==> src/rtl/rr_arbiter4_pkg.sv <==
// Shared types, widths and the round-robin search for the 4-way arbiter.
package rr_arbiter4_pkg;

    localparam int ONEHOT_W = 4;
    localparam int ID_W     = 2;
    localparam int HOLD_W   = 8;

    typedef enum logic [1:0] {
        IDLE  = 2'd0,
        GRANT = 2'd1,
        GAP   = 2'd2
    } state_t;

    // Return the first set request bit at or above (last + 1), wrapping modulo 4.
    // Callers only use the result when req is non-zero.
    function automatic logic [ID_W-1:0] rr_pick(input logic [ONEHOT_W-1:0] req,
                                                input logic [ID_W-1:0]     last);
        logic [ID_W-1:0] idx;
        logic [ID_W-1:0] pick;
        logic            found;
        pick  = last;
        found = 1'b0;
        for (int k = 1; k <= ONEHOT_W; k++) begin
            idx = last + ID_W'(k);
            if (!found && req[idx]) begin
                pick  = idx;
                found = 1'b1;
            end
        end
        return pick;
    endfunction

endpackage

==> src/rtl/rr_arbiter4_dec.sv <==
// Purely combinational 2-to-4 one-hot decoder used to build the grant vector.
module dec2to4_onehot
    import rr_arbiter4_pkg::*;
(
    input  logic [ID_W-1:0]     sel,
    output logic [ONEHOT_W-1:0] onehot
);

    // Set exactly the bit addressed by sel.
    always_comb begin
        onehot      = '0;
        onehot[sel] = 1'b1;
    end

endmodule

==> src/rtl/rr_arbiter4.sv <==
// Four-requester round-robin arbiter with a bounded hold time and a
// one-cycle dead gap between consecutive owners. All outputs are registered.
module rr_arbiter4
    import rr_arbiter4_pkg::*;
#(
    parameter int HOLD_MAX = 8
) (
    input  logic                clk,
    input  logic                rst_n,
    input  logic [ONEHOT_W-1:0] req,
    input  logic                done,
    output logic [ONEHOT_W-1:0] gnt,
    output logic [ID_W-1:0]     gnt_id,
    output logic                gnt_valid,
    output logic                timeout
);

    state_t              state_q, state_d;
    logic [ONEHOT_W-1:0] gnt_q, gnt_d;
    logic [ID_W-1:0]     gnt_id_q, gnt_id_d;
    logic                gnt_valid_q, gnt_valid_d;
    logic                timeout_q, timeout_d;
    logic [HOLD_W-1:0]   hold_q, hold_d;
    logic [ID_W-1:0]     last_owner_q, last_owner_d;

    logic [ID_W-1:0]     winner;
    logic [ONEHOT_W-1:0] dec_onehot;
    logic                req_any;
    logic                owner_req;
    logic                hold_expired;

    assign req_any      = |req;
    assign winner       = rr_pick(req, last_owner_q);
    assign owner_req    = req[gnt_id_q];
    assign hold_expired = (hold_q == HOLD_W'(HOLD_MAX - 1));

    // Decode the next owner index so the grant vector can be registered.
    dec2to4_onehot u_dec (
        .sel    (gnt_id_d),
        .onehot (dec_onehot)
    );

    // Next-state, owner selection, hold counting and timeout detection.
    always_comb begin
        state_d      = state_q;
        gnt_id_d     = gnt_id_q;
        hold_d       = hold_q;
        last_owner_d = last_owner_q;
        timeout_d    = 1'b0;
        case (state_q)
            IDLE, GAP: begin
                // GAP re-arbitrates exactly like IDLE; last_owner was already
                // updated on the way into GAP so the rotation advances.
                if (req_any) begin
                    state_d  = GRANT;
                    gnt_id_d = winner;
                    hold_d   = '0;
                end else begin
                    state_d = IDLE;
                end
            end
            GRANT: begin
                if (hold_q != '1) begin
                    hold_d = hold_q + 1'b1;
                end
                if (done || !owner_req || hold_expired) begin
                    state_d      = GAP;
                    last_owner_d = gnt_id_q;
                    // Only a pure expiry counts as a timeout; done or a
                    // dropped request in the same cycle wins.
                    timeout_d    = hold_expired && !done && owner_req;
                end
            end
            default: begin
                state_d = IDLE;
            end
        endcase
    end

    // Grant vector and valid follow the next state so they can be registered.
    always_comb begin
        gnt_valid_d = (state_d == GRANT);
        gnt_d       = gnt_valid_d ? dec_onehot : '0;
    end

    // State and output registers; reset clears the grant asynchronously.
    always_ff @(posedge clk or negedge rst_n) begin
        if (!rst_n) begin
            state_q      <= IDLE;
            gnt_q        <= '0;
            gnt_id_q     <= '0;
            gnt_valid_q  <= 1'b0;
            timeout_q    <= 1'b0;
            hold_q       <= '0;
            last_owner_q <= ID_W'(ONEHOT_W - 1);
        end else begin
            state_q      <= state_d;
            gnt_q        <= gnt_d;
            gnt_id_q     <= gnt_id_d;
            gnt_valid_q  <= gnt_valid_d;
            timeout_q    <= timeout_d;
            hold_q       <= hold_d;
            last_owner_q <= last_owner_d;
        end
    end

    assign gnt       = gnt_q;
    assign gnt_id    = gnt_id_q;
    assign gnt_valid = gnt_valid_q;
    assign timeout   = timeout_q;

endmodule

==> config.mk <==
export PLATFORM = asap7
export DESIGN_NAME = rr_arbiter4
export DESIGN_NICKNAME = d
export VERILOG_FILES = /design/src/rtl/rr_arbiter4_pkg.sv /design/src/rtl/rr_arbiter4_dec.sv /design/src/rtl/rr_arbiter4.sv
export SDC_FILE = /design/constraint.sdc
export NUM_CORES = 1
export LEC_CHECK = 0
export ABC_CLOCK_PERIOD_IN_PS = 260
export CORE_MARGIN = 1
export CORE_UTILIZATION = 23
export CORNER = TC
export DETAILED_ROUTE_END_ITERATION = 7
export DONT_BUFFER_PORTS = 1
export PLACE_DENSITY = 0.5
export SYNTH_ARGS = -nofsm -noshare
export SYNTH_HDL_FRONTEND = slang
export SYNTH_HIERARCHICAL = 1
export SYNTH_MINIMUM_KEEP_SIZE = 0
export SYNTH_SLANG_ARGS = --single-unit
==> constraint.sdc <==
# times in ps, capacitances in fF
create_clock -name clk -period 260 [get_ports clk]
set_input_delay 0 -clock clk [delete_from_list [all_inputs] [get_ports clk]]
set_output_delay 0 -clock clk [all_outputs]
set_load 10 [all_outputs]
# After elaboration in Yosys (flattened, before gate mapping)
# Cells that the tools add are included.
[word_totals]
reg_bits = 20
latch_bits = 0
ram_bits = 0
mem_bits_ro = 0
inputBits = 7
out_inout_bits = 8
word_cells = 74
mem_count = 0
[classes]
addsub = 4
multipliers = 0
div = 0
order_cmp = 7
n_eq_ne = 7
shifts = 0
mux = 30
bitwise = 0
n_reduce_logical = 19
[op_table]
columns = ["operator", "count"]
rows = [
  ["$lt 2x3->1 const B", 6],
  ["$mux 8", 2],
  ["$pmux 8 s2", 1],
  ["$mux 2", 7],
  ["$mux 1", 12],
  ["$bmux 1 s2", 5],
  ["$add 8x1->8 const B", 1],
  ["$eq 8x3->1 const B", 1],
  ["$ne 8x8->1 const B", 1],
  ["$logic_and 1x1->1", 6],
  ["$logic_not 1->1", 5],
  ["$add 2x2->2 const B", 2],
  ["$eq 2x1->1 const B", 2],
  ["$mux 4", 1],
  ["$ne 2x2->1 const B", 2],
  ["$pmux 2 s2", 1],
  ["$reduce_or 4->1", 1],
  ["$reduce_and 3->1", 1],
  ["$add 2x1->2 const B", 1],
  ["$demux 1 s2", 1],
  ["$eq 2x2->1 const B", 1],
  ["$ge 2x1->1 const B", 1],
  ["$logic_not 2->1", 1],
  ["$logic_or 1x1->1", 2],
  ["other kinds (3)", 3],
]

# Depth between registers and ports, before layout
# Gate-level depths: netlist (run 1).
[depth]
depth_word = 20
depth_mapped = 8
mapped_depth_nobuf = 8

# Modules after synthesis
# Netlist (run 1), hierarchy kept.
[by_module_without_submodules]
columns = ["module", "instances", "cells_per_inst", "area_each_um2", "seq_area_each_um2"]
rows = [
  ["rr_arbiter4", 1, 132, 17.613, 7.203],
  ["dec2to4_onehot", 1, 5, 0.467, 0.000],
]

# Worst setup path after synthesis (run 1)
# No wires, ideal clock.
[synth_timing]
path_kind = "flip-flop to flip-flop"
start = "register last_owner_q[1]"
end = "register gnt_q[2], in the netlist gnt[2]"
setup_time_ps = 21.7
arrival_time_ps = 268.0
path_slack_ps = -29.7
path_stages_with_launch = 9
n_path_buf = 0
period_less_slack_ps = 289.7
path_cell_list = "DFFASRHQNx1 AND2x2 AO21x1 AO222x2 OA21x2 INVx2 AND2x4 AND2x2 AO32x1"
[synth_via]
elab_chain_len = 20
word_cells_on_any_way = 32
cone_classes = "add/sub: 3; order compare: 2; mux: 20; reduce/logical: 7"
[synth_lines]
columns = ["item", "line_no", "rtl"]
rows = [
  ["start: declaration", "rr_arbiter4.sv:24", "logic [ID_W-1:0] last_owner_q, last_owner_d;"],
  ["start signal: assignment", "rr_arbiter4.sv:95", "last_owner_q <= ID_W'(ONEHOT_W - 1);"],
  ["start signal: assignment", "rr_arbiter4.sv:103", "last_owner_q <= last_owner_d;"],
  ["$add 2x1->2", "rr_arbiter4_pkg.sv:24", "idx = last + ID_W'(k);"],
  ["$bmux 1 s2", "rr_arbiter4_pkg.sv:25", "if (!found && req[idx]) begin"],
  ["$mux 1 (not written as such)", "rr_arbiter4_pkg.sv:25", ""],
  ["$mux 1", "rr_arbiter4_pkg.sv:25", ""],
  ["$logic_not 1->1", "rr_arbiter4_pkg.sv:25", ""],
  ["$logic_and 1x1->1", "rr_arbiter4_pkg.sv:25", ""],
  ["$mux 1", "rr_arbiter4_pkg.sv:25", ""],
  ["$logic_not 1->1", "rr_arbiter4_pkg.sv:25", ""],
  ["[7 not listed]", "--", ""],
  ["named net gnt_id_d[0]", "rr_arbiter4.sv:20", "logic [ID_W-1:0] gnt_id_q, gnt_id_d;"],
  ["$lt 2x3->1 (not written as such) or $ge 2x1->1 (tied branches)", "rr_arbiter4_dec.sv:12", "onehot[sel] = 1'b1;"],
  ["$logic_and 1x1->1 (not written as such)", "rr_arbiter4_dec.sv:12", ""],
  ["$mux 1 (not written as such)", "rr_arbiter4_dec.sv:12", ""],
  ["$demux 1 s2 *", "rr_arbiter4_dec.sv:12", ""],
  ["named net dec_onehot[2]", "rr_arbiter4.sv:27", "logic [ONEHOT_W-1:0] dec_onehot;"],
  ["$mux 4 *", "rr_arbiter4.sv:83", "gnt_d = gnt_valid_d ? dec_onehot : '0;"],
  ["named net gnt_d[2]", "rr_arbiter4.sv:19", "logic [ONEHOT_W-1:0] gnt_q, gnt_d;"],
  ["end signal: assignment", "rr_arbiter4.sv:98", "gnt_q <= gnt_d;"],
  ["end: declaration", "rr_arbiter4.sv:19", ""],
]
# The timed path passes the listed nets; every way through them passes the cells marked *. The select of a mux whose other input is x is not followed.
# A chain may end at the register's enable or synchronous reset.

# Final worst setup path (run 1)
# Same ends and word-level chain as after synthesis.

==> metrics.cfg, run 1 <==
[run_status]
status = finished, violations left
violations = setup timing

[sta]
slew_headroom_pct = 69.75
setup-violations-final = 4
rsz0062_at_grt = true
finClkSkew_ps = 4.020
slew_violations = 0
hold_violations = 0
setup_ws_ps = -30.55
max_freq_mhz = 3442
fin_crit_sh_pct = 111.8
tightest_slew_ps = 96.80
min_period_ps = 290.6

[clock_tree]
htree_levels = 1
cts.sinks = 19
cts_tree = done
cts_root_buf = BUFx2
clk_latency_ps = 48
clk_pin_slew_ps = 36
cts_max_path_buffers = 2
numCtsBuffers = 3

[critical_path]
crit_type = reg2reg
cp_max_fo = 5
worstPathCellList = AND2x2 -> AO21x1 -> AO222x2 -> OA21x2 -> INVx2 -> AND2x4 -> AND2x4 -> AO32x1
crit_path_end_kind = register
critPathRequiredTime_ps = 292
arrival_ps = 322
regToRegSetupSlack_ps = -31
r2r_cells = 8
critPathSlowestCell = DFFASRHQNx1
critPathMaxStageDelay_ps = 78
timing.critical_path.mode_cell = AND2x4
start_kind = register

[detailed_routing]
vias_per_cell = 5.931
drtIter0Drc = 15
dr_wl_m3_um = 187
ant_nets = 0
wl_m4_um = 29
wl_per_cell_um = 1.617
wl_m2_um = 176
vias = 1471
drt_pass1_iterations = 4
detail_route.drc_violations = 0
wl_um = 401

[layout]
layout_common_cells = 22 x INVx1, 19 x DFFASRHQNx1, 19 x TIEHIx1, 16 x BUFx2, 16 x BUFx3
final_common_cell = INVx1
fin_util_pct = 30.44
layout.cells.non_filler = 248
fin_area_um2 = 23.15
nets = 192
nFillCells = 396
diodes = 0
drive_above_1_share_pct = 34.24
area_growth_pct = 28.07

[yosys]
yosysTopAreaCell = DFFASRHQNx1
synthCells = 137
syn_area_um2 = 18.08
ys_seq_elements = 19
synth_seq_area_share_pct = 39.84
synth.top_cell.area_share_pct = 39.84
ys_types = 31
yosys_warnings = 33
synth_area_leaders = DFFASRHQNx1 40%, AND2x2 6.3%, INVx1 5.3%
syn_avg_cell_area_um2 = 0.1320

[floorplanning]
ios = 15
die_h_um = 10.87
start_util_pct = 23.77
rows = 32
coreArea_um2 = 76.05
die_w_um = 10.87
dieArea_um2 = 118.0

[placed_design]
place_congestion = 0.5143
place_area_um2 = 21.64
dp_cells = 230
port-buffer-count = 0
hpwl_um = 289

[global_route]
grt_pass1_wl_um = 656
track_usage_pct = 4.269
grt_pass1_vias = 1302
grt_max_degree = 20
overflow = 0

[job]
max_cap_viol_count = 0

[power_and_ir_drop]
vdd_drop_max_mv = 3.349
power_density_nw_per_um2 = 23740
leakagePower_uw = 0.01526

[worst_hold_path]
min_path_type = in2reg
min_path_cells = 4

-- routing by layer --
layer | vias to the layer above | share of wire (%) | GRT usage, %
M4 | 8 | 7.2 | 1.404
M5 | 0 | 1.7 | 0.9028
M3 | 77 | 47 | 8.205
M7 | - | 0 | 0
M2 | 823 | 44 | 10.25
M1 | 563 | - | -
M6 | 0 | 0 | 0
-- area by class of cell --
cell class / instances / area [um2] / share of cell area (%)
Clock buffer: 4 / 0.4228 / 1.826
Inverter: 24 / 1.094 / 4.723
Multi-Input combinational cell: 89 / 9.390 / 40.55
Sequential cell: 19 / 7.203 / 31.11
Tap cell: 64 / 1.866 / 8.060
Tie cell: 19 / 0.8311 / 3.589
Timing Repair Buffer: 29 / 2.347 / 10.14
-- report_power, final --
part | internal (uW) | switching [uW]
Combinational | 166 | 200
Clock | 28.0 | 29.8
Sequential | 105 | 20.5
-- worst max-delay path: cells and delay by family (launching register included) --
kind            cells  cell delay (ps)
flops               1               78
simple gates        3               66
compound gates      4              116
buf+inv             1               12
-- cell families (layout without fill, tap and decap cells) --
group	count (synthesis)	in the layout	share of synthesized area [%]
and+or+nand+nor	49	49	24.92
other	1	19	0.2419
DFF	19	19	39.84
AOI/OAI and AO/OA	40	40	26.69
buffers and inverters	28	57	8.306
-- per-stage QoR --
step                      power [uW]  TNS, ps  hold slack (ps)  setup slack, ps
after floorplan                413.4   -72.37           -26.67           -29.27
after global placement         473.8   -52.07           -22.28           -23.03
after detailed placement       474.4   -63.20           -22.32           -26.71
after CTS                      546.3   -77.36            2.013           -29.87
after global routing           572.3   -107.4            4.175           -38.57
final                          549.6   -80.19            2.850           -30.55
-- what timing repair did --
| action | 4_1_cts | 5_1_grt |
|---|---|---|
| hold buffers | 13 | 0 |
| pin swaps | 2 | 2 |
| endpoints found under the hold margin | 25 | 0 |
| endpoints found under the setup margin | 4 | 4 |
| resized for setup | 1 | 0 |
| setup buffers | 0 | 1 |
-- final timing paths --
path / from / end
max: last_owner_q[1]$_DFFE_PN1P_ / gnt[2]$_DFF_PN0_
min: req[2] / last_owner_q[0]$_DFFE_PN1P_
max reg2reg: last_owner_q[1]$_DFFE_PN1P_ / gnt[2]$_DFF_PN0_
min reg2reg: hold_q[7]$_DFFE_PN0P_ / hold_q[7]$_DFFE_PN0P_
max in group asynchronous: rst_n / last_owner_q[1]$_DFFE_PN1P_
min in group asynchronous: rst_n / state_q[1]$_DFF_PN0_
-- synthesized netlist by cell type --
master / n
AOI22x1: 1
OR5x1: 1
INVx2: 1
AO221x1: 2
AO22x1: 4
OR4x2: 1
AND3x1: 6
OAI21x1: 3
OA211x2: 4
AO222x2: 1
AO32x1: 8
INVx3: 1
NOR2x1: 6
DFFASRHQNx1: 19
AND2x4: 1
AOI211x1: 2
OA22x2: 2
AND4x1: 1
OAI22x1: 2
NAND2x1: 7
INVx1: 22
OA21x2: 3
OR2x2: 2
AO21x1: 8
BUFx3: 3
AND4x2: 1
BUFx6f: 1
OR3x1: 6
TIEHIx1: 1
OR4x1: 4
AND2x2: 13
-- state kept, by name (all words and copies together), names as in the netlist --
register and count:
timeout 1, gnt_id 2, gnt 4, hold_q 8
state_q 2, last_owner_q 2
(Power assumes the default switching activity.)
==> inputs of run 2 (changes only) <==
--- a/config.mk
+++ b/config.mk
@@ -12,4 +12,5 @@
 export DETAILED_ROUTE_END_ITERATION = 7
 export DONT_BUFFER_PORTS = 1
+export GPL_TIMING_DRIVEN = 1
 export PLACE_DENSITY = 0.5
 export SYNTH_ARGS = -nofsm -noshare
==> constraint.sdc (replaced) <==
# times in ps, capacitances in fF
create_clock -name clk -period 260 [get_ports clk]
set_input_delay 13 -clock clk [delete_from_list [all_inputs] [get_ports clk]]
set_output_delay 13 -clock clk [all_outputs]
set_load 10 [all_outputs]
==> run 2 against run 1 <==
  * The flow still finishes with violations (setup timing)
  * Combinational power shrank 2%
  * Total power shrank 1.5%
  * Final cell count shrank 2.0%
  * Design area shrank 1.6%
  * Utilization shrank 0.48 points
  * Clock power shrank 0.9%
  * Register-to-register slack is essentially flat
  * Critical path depth is the same
  * Global-route usage shrank 0.065 points
  * Maximum frequency shrank 0.27%
  * Wire length shrank 1.2%
  * Critical endpoint unchanged
  * Largest power group unchanged
  * Highest routed layer unchanged
==> metrics.cfg, run 2 (same netlist as run 1, synthesis figures left out) <==
[run_status]
status = finished, violations left
violations = setup timing

[detailed_routing]
detail_route.drc_violations = 0
ant_nets = 0
drtIter0Drc = 30
drt_pass1_iterations = 2
vias_per_cell = 5.947
vias = 1445
wl_per_cell_um = 1.630
wl_um = 396

[power_and_ir_drop]
leakagePower_uw = 0.01486
pwr-share-clk_pct = 10.6
swShare_pct = 45.86
power_density_nw_per_um2 = 23770
p_switching_uw = 248.4
vdd_drop_max_mv = 3.267
p_total_uw = 541.6
power_frac_comb_pct = 66.3
p_int_uw = 293.2
seq_power_share_pct = 23.1

[layout]
layout_common_cells = 22 x INVx1, 19 x DFFASRHQNx1, 19 x TIEHIx1, 16 x BUFx3, 12 x AND2x2
largest-register = hold_q
final_common_cell = INVx1
drive_above_1_share_pct = 32.40
area_growth_pct = 26.05
layout.cells.non_filler = 243
diodes = 0
largest_register_ff_count = 8
nets = 187

[critical_path]
start_kind = register
arrival_ps = 322
crit_type = reg2reg
critPathRequiredTime_ps = 291
crit_path_end_kind = register
regToRegSetupSlack_ps = -31
cp_max_fo = 5

[floorplanning]
rows = 32
ios = 15
dieArea_um2 = 118.0
coreArea_um2 = 76.05
die_w_um = 10.87
die_h_um = 10.87
start_util_pct = 23.77

[global_route]
grt_pass1_wl_um = 644
overflow = 0
track_usage_pct = 4.204
grt_max_degree = 18
grt_pass1_vias = 1285

[placed_design]
place_congestion = 0.5143
dp_cells = 230
port-buffer-count = 0
hpwl_um = 289

[sta]
slew_headroom_pct = 69.75
finClkSkew_ps = 4.539
rsz0062_at_grt = true
slew_violations = 0
setup-violations-final = 4
tightest_slew_ps = 96.80
fin_crit_sh_pct = 112.1
max_freq_mhz = 3432
setup_ws_ps = -31.34
hold_violations = 0
fin_tns_setup_ps = -84.23
min_period_ps = 291.3

[clock_tree]
cts_max_path_buffers = 2
numCtsBuffers = 3
cts_root_buf = BUFx2
htree_levels = 1
cts.sinks = 19
clk_latency_ps = 48
clk_pin_slew_ps = 36
cts_tree = done

[worst_hold_path]
min_path_type = in2async

[job]
max_cap_viol_count = 0

run 2: changes by cell type in the layout (fill, tap and decap cells not counted):
cell | before | now
BUFx2 | 16 | 11
run 2: repair_timing:
action,4_1_cts,5_1_grt
pin swaps,2,2
hold buffers,8,0
endpoints found under the hold margin,22,0
endpoints found under the setup margin,4,4
resized for setup,1,0
setup buffers,0,1
cloned,0,0
run 2: metal layers:
metal  track usage (%)  wire length, um  up-vias  share of wire (%)
M1                   -                -      553                  -
M2               10.04              174      815                 44
M3               8.025              185       71                 47
M4               1.571               31        6                7.8
M5              0.8333                5        0                1.3
M6                   0                0        0                  0
M7                   0                0        -                  0
run 2: cell type report:
cell class / instances / area [um2]
Fill cell: 390 / 53.26
Tie cell: 19 / 0.8311
Inverter: 24 / 1.094
Timing Repair Buffer: 24 / 1.983
Sequential cell: 19 / 7.203
Tap cell: 64 / 1.866
Clock buffer: 4 / 0.4228
Multi-Input combinational cell: 89 / 9.390
run 2: critical path, stage by stage, from the launching register on:
cell,delay (ps)
DFFASRHQNx1,78
AND2x2,29
AO21x1,21
AO222x2,41
OA21x2,31
INVx2,12
AND2x4,20
AND2x4,17
AO32x1,23
run 2: power groups by stage:
stage | Combinational (uW) | Clock [uW] | Sequential, uW
2_1_floorplan | 283 | 0 | 131
3_3_place_gp | 346 | 0 | 128
3_5_place_dp | 346 | 0 | 128
4_1_cts | 355 | 58.7 | 125
5_1_grt | 376 | 60.9 | 127
6_report | 359 | 57.3 | 125
run 2: path summary, 6_finish.rpt:
path / start / end / depth (start not counted)
worst max register to register: last_owner_q[1]$_DFFE_PN1P_ / gnt[2]$_DFF_PN0_ / 8
worst min register to register: hold_q[7]$_DFFE_PN0P_ / hold_q[7]$_DFFE_PN0P_ / 2
max in group asynchronous: rst_n / hold_q[4]$_DFFE_PN0P_ / 5
worst max-delay path: last_owner_q[1]$_DFFE_PN1P_ / gnt[2]$_DFF_PN0_ / 8
worst min-delay path: rst_n / last_owner_q[1]$_DFFE_PN1P_ / 4
min in group clk: req[2] / gnt_id[0]$_DFF_PN0_ / 3
run 2: stage by stage:
step	util, %	worst slack (ps)	instance area [um2]	hold slack [ps]
after floorplan	-	-29.27	18.87	-13.67
after global placement	28.45	-23.03	21.64	-9.283
after detailed placement	28.45	-26.71	21.64	-9.323
after CTS	29.85	-29.96	22.70	0.7747
after global routing	29.97	-38.72	22.79	0.2509
final	29.97	-31.34	22.79	0.9858
==> inputs of run 3 (changes only) <==
==> constraint.sdc (replaced) <==
# times in ps, capacitances in fF
create_clock -name clk -period 260 [get_ports clk]
set_input_delay 26 -clock clk [delete_from_list [all_inputs] [get_ports clk]]
set_output_delay 26 -clock clk [all_outputs]
set_load 10 [all_outputs]
==> run 3 against run 2 <==
  * The run still ends with setup timing unresolved
  * Clock skew shrank 0.64 ps
  * Worst setup slack gained 1.4 ps
  * Clock power is essentially flat
  * First-iteration DRC count shrank 3.3%
  * Combinational power is essentially flat
  * Final cell count shrank 1.6%
  * Highest routed layer unchanged
==> metrics.cfg, run 3 (same netlist as run 1, synthesis figures left out) <==
[global_route]
grt_max_degree = 20
track_usage_pct = 4.104
grt_pass1_vias = 1256
overflow = 0
grt_pass1_wl_um = 628

[layout]
register_area_um2 = 7.203
nets = 183
nFillCells = 390
layout.cells.non_filler = 239
final_common_cell = INVx1
drive_above_1_share_pct = 30.86
fin_area_um2 = 22.50
area_growth_pct = 24.44
multiInputGateArea_um2 = 9.390
largest_register_ff_count = 8
diodes = 0
largest-register = hold_q
layout_common_cells = 22 x INVx1, 19 x DFFASRHQNx1, 19 x TIEHIx1, 16 x BUFx3, 12 x AND2x2

[clock_tree]
cts_tree = done
htree_levels = 1
clk_latency_ps = 48
cts_root_buf = BUFx2
clk_pin_slew_ps = 36
cts_max_path_buffers = 2
numCtsBuffers = 3
cts.sinks = 19

[power_and_ir_drop]
p_switching_uw = 247.6
p_int_uw = 292.4
power_frac_comb_pct = 66.2
vdd_drop_max_mv = 3.227
swShare_pct = 45.85
p_total_uw = 540.0
power_density_nw_per_um2 = 24000
pwr-share-clk_pct = 10.6
seq_power_share_pct = 23.2
leakagePower_uw = 0.01458

[sta]
setup-violations-final = 4
setup_ws_ps = -29.96
rsz0062_at_grt = true
tightest_slew_ps = 96.80
fin_crit_sh_pct = 111.5
min_period_ps = 290.0
slew_violations = 0
max_freq_mhz = 3449
hold_violations = 0
slew_headroom_pct = 69.75
finClkSkew_ps = 3.900

[floorplanning]
dieArea_um2 = 118.0
ios = 15
die_w_um = 10.87
coreArea_um2 = 76.05
rows = 32
die_h_um = 10.87
start_util_pct = 23.77

[critical_path]
crit_path_end_kind = register
arrival_ps = 322
crit_type = reg2reg
cp_max_fo = 5
critPathRequiredTime_ps = 292
regToRegSetupSlack_ps = -30
start_kind = register

[run_status]
violations = setup timing
status = finished, violations left

[placed_design]
dp_cells = 230
hpwl_um = 289
place_area_um2 = 21.64
port-buffer-count = 0
place_ws_ps = -26.71
place_congestion = 0.5143

[detailed_routing]
wl_m4_um = 29
detail_route.drc_violations = 0
wl_um = 387
wl_per_cell_um = 1.619
wl_m2_um = 168
dr_wl_m3_um = 183
drtIter0Drc = 29
vias = 1425
vias_per_cell = 5.962
drt_pass1_iterations = 3
ant_nets = 0

[job]
max_cap_viol_count = 0

[worst_hold_path]
min_path_type = in2reg

==> run 3: final cells by class <==
| class | count | area share (%) |
|---|---|---|
| well taps | 64 | 8.296 |
| multi-input cells | 89 | 41.74 |
| flip-flops and latches | 19 | 32.02 |
| clock buffers | 4 | 1.879 |
| repair buffers | 20 | 7.518 |
| tie cells | 19 | 3.694 |
| inverters | 24 | 4.861 |
==> run 3: what timing repair did <==
item	CTS	global route
endpoints found under the setup margin	4	4
setup buffers	0	1
hold buffers	3	1
gates resized for setup	1	0
pin swaps	2	2
endpoints found under the hold margin	20	1
==> run 3: worst paths after layout <==
check                           cells past startpoint                   startpoint                          end
worst min register to register                      2        hold_q[7]$_DFFE_PN0P_        hold_q[7]$_DFFE_PN0P_
worst min-delay path                                3                         done         state_q[1]$_DFF_PN0_
worst max register to register                      8  last_owner_q[1]$_DFFE_PN1P_             gnt[2]$_DFF_PN0_
min in group asynchronous                           3                        rst_n        hold_q[2]$_DFFE_PN0P_
worst max-delay path                                8  last_owner_q[1]$_DFFE_PN1P_             gnt[2]$_DFF_PN0_
max in group asynchronous                           3                        rst_n  last_owner_q[1]$_DFFE_PN1P_
==> run 3: critical path: stages (launching register included) <==
cell and delay, ps:
DFFASRHQNx1 77, AND2x2 29, AO21x1 21, AO222x2 41
OA21x2 31, INVx2 12, AND2x4 20, AND2x4 17
AO32x1 23
==> run 3: per-stage QoR <==
stage | utilization, % | hold WS [ps] | setup TNS [ps]
2_1_floorplan | - | -0.6676 | -72.37
3_3_place_gp | 28.45 | 3.717 | -52.07
3_5_place_dp | 28.45 | 3.677 | -63.20
4_1_cts | 29.37 | 0.5283 | -77.73
5_1_grt | 29.58 | 5.799 | -107.3
6_report | 29.58 | 6.729 | -78.59
==> run 3: power by group through the flow <==
| stage | clock network, uW | logic (uW) | registers, uW |
|---|---|---|---|
| after global placement | 0 | 346 | 128 |
| after global routing | 60.9 | 374 | 127 |
| after floorplan | 0 | 283 | 131 |
| final | 57.3 | 358 | 125 |
| after detailed placement | 0 | 346 | 128 |
| after CTS | 58.7 | 353 | 125 |
==> run 3: per-layer routing <==
layer / vias to the layer above / share of wire (%) / track usage, %
M7: - / 0 / 0
M6: 0 / 0 / 0
M5: 0 / 1.6 / 0.8333
M4: 6 / 7.5 / 1.638
M3: 65 / 47 / 7.922
M2: 809 / 43 / 9.580
M1: 545 / - / -
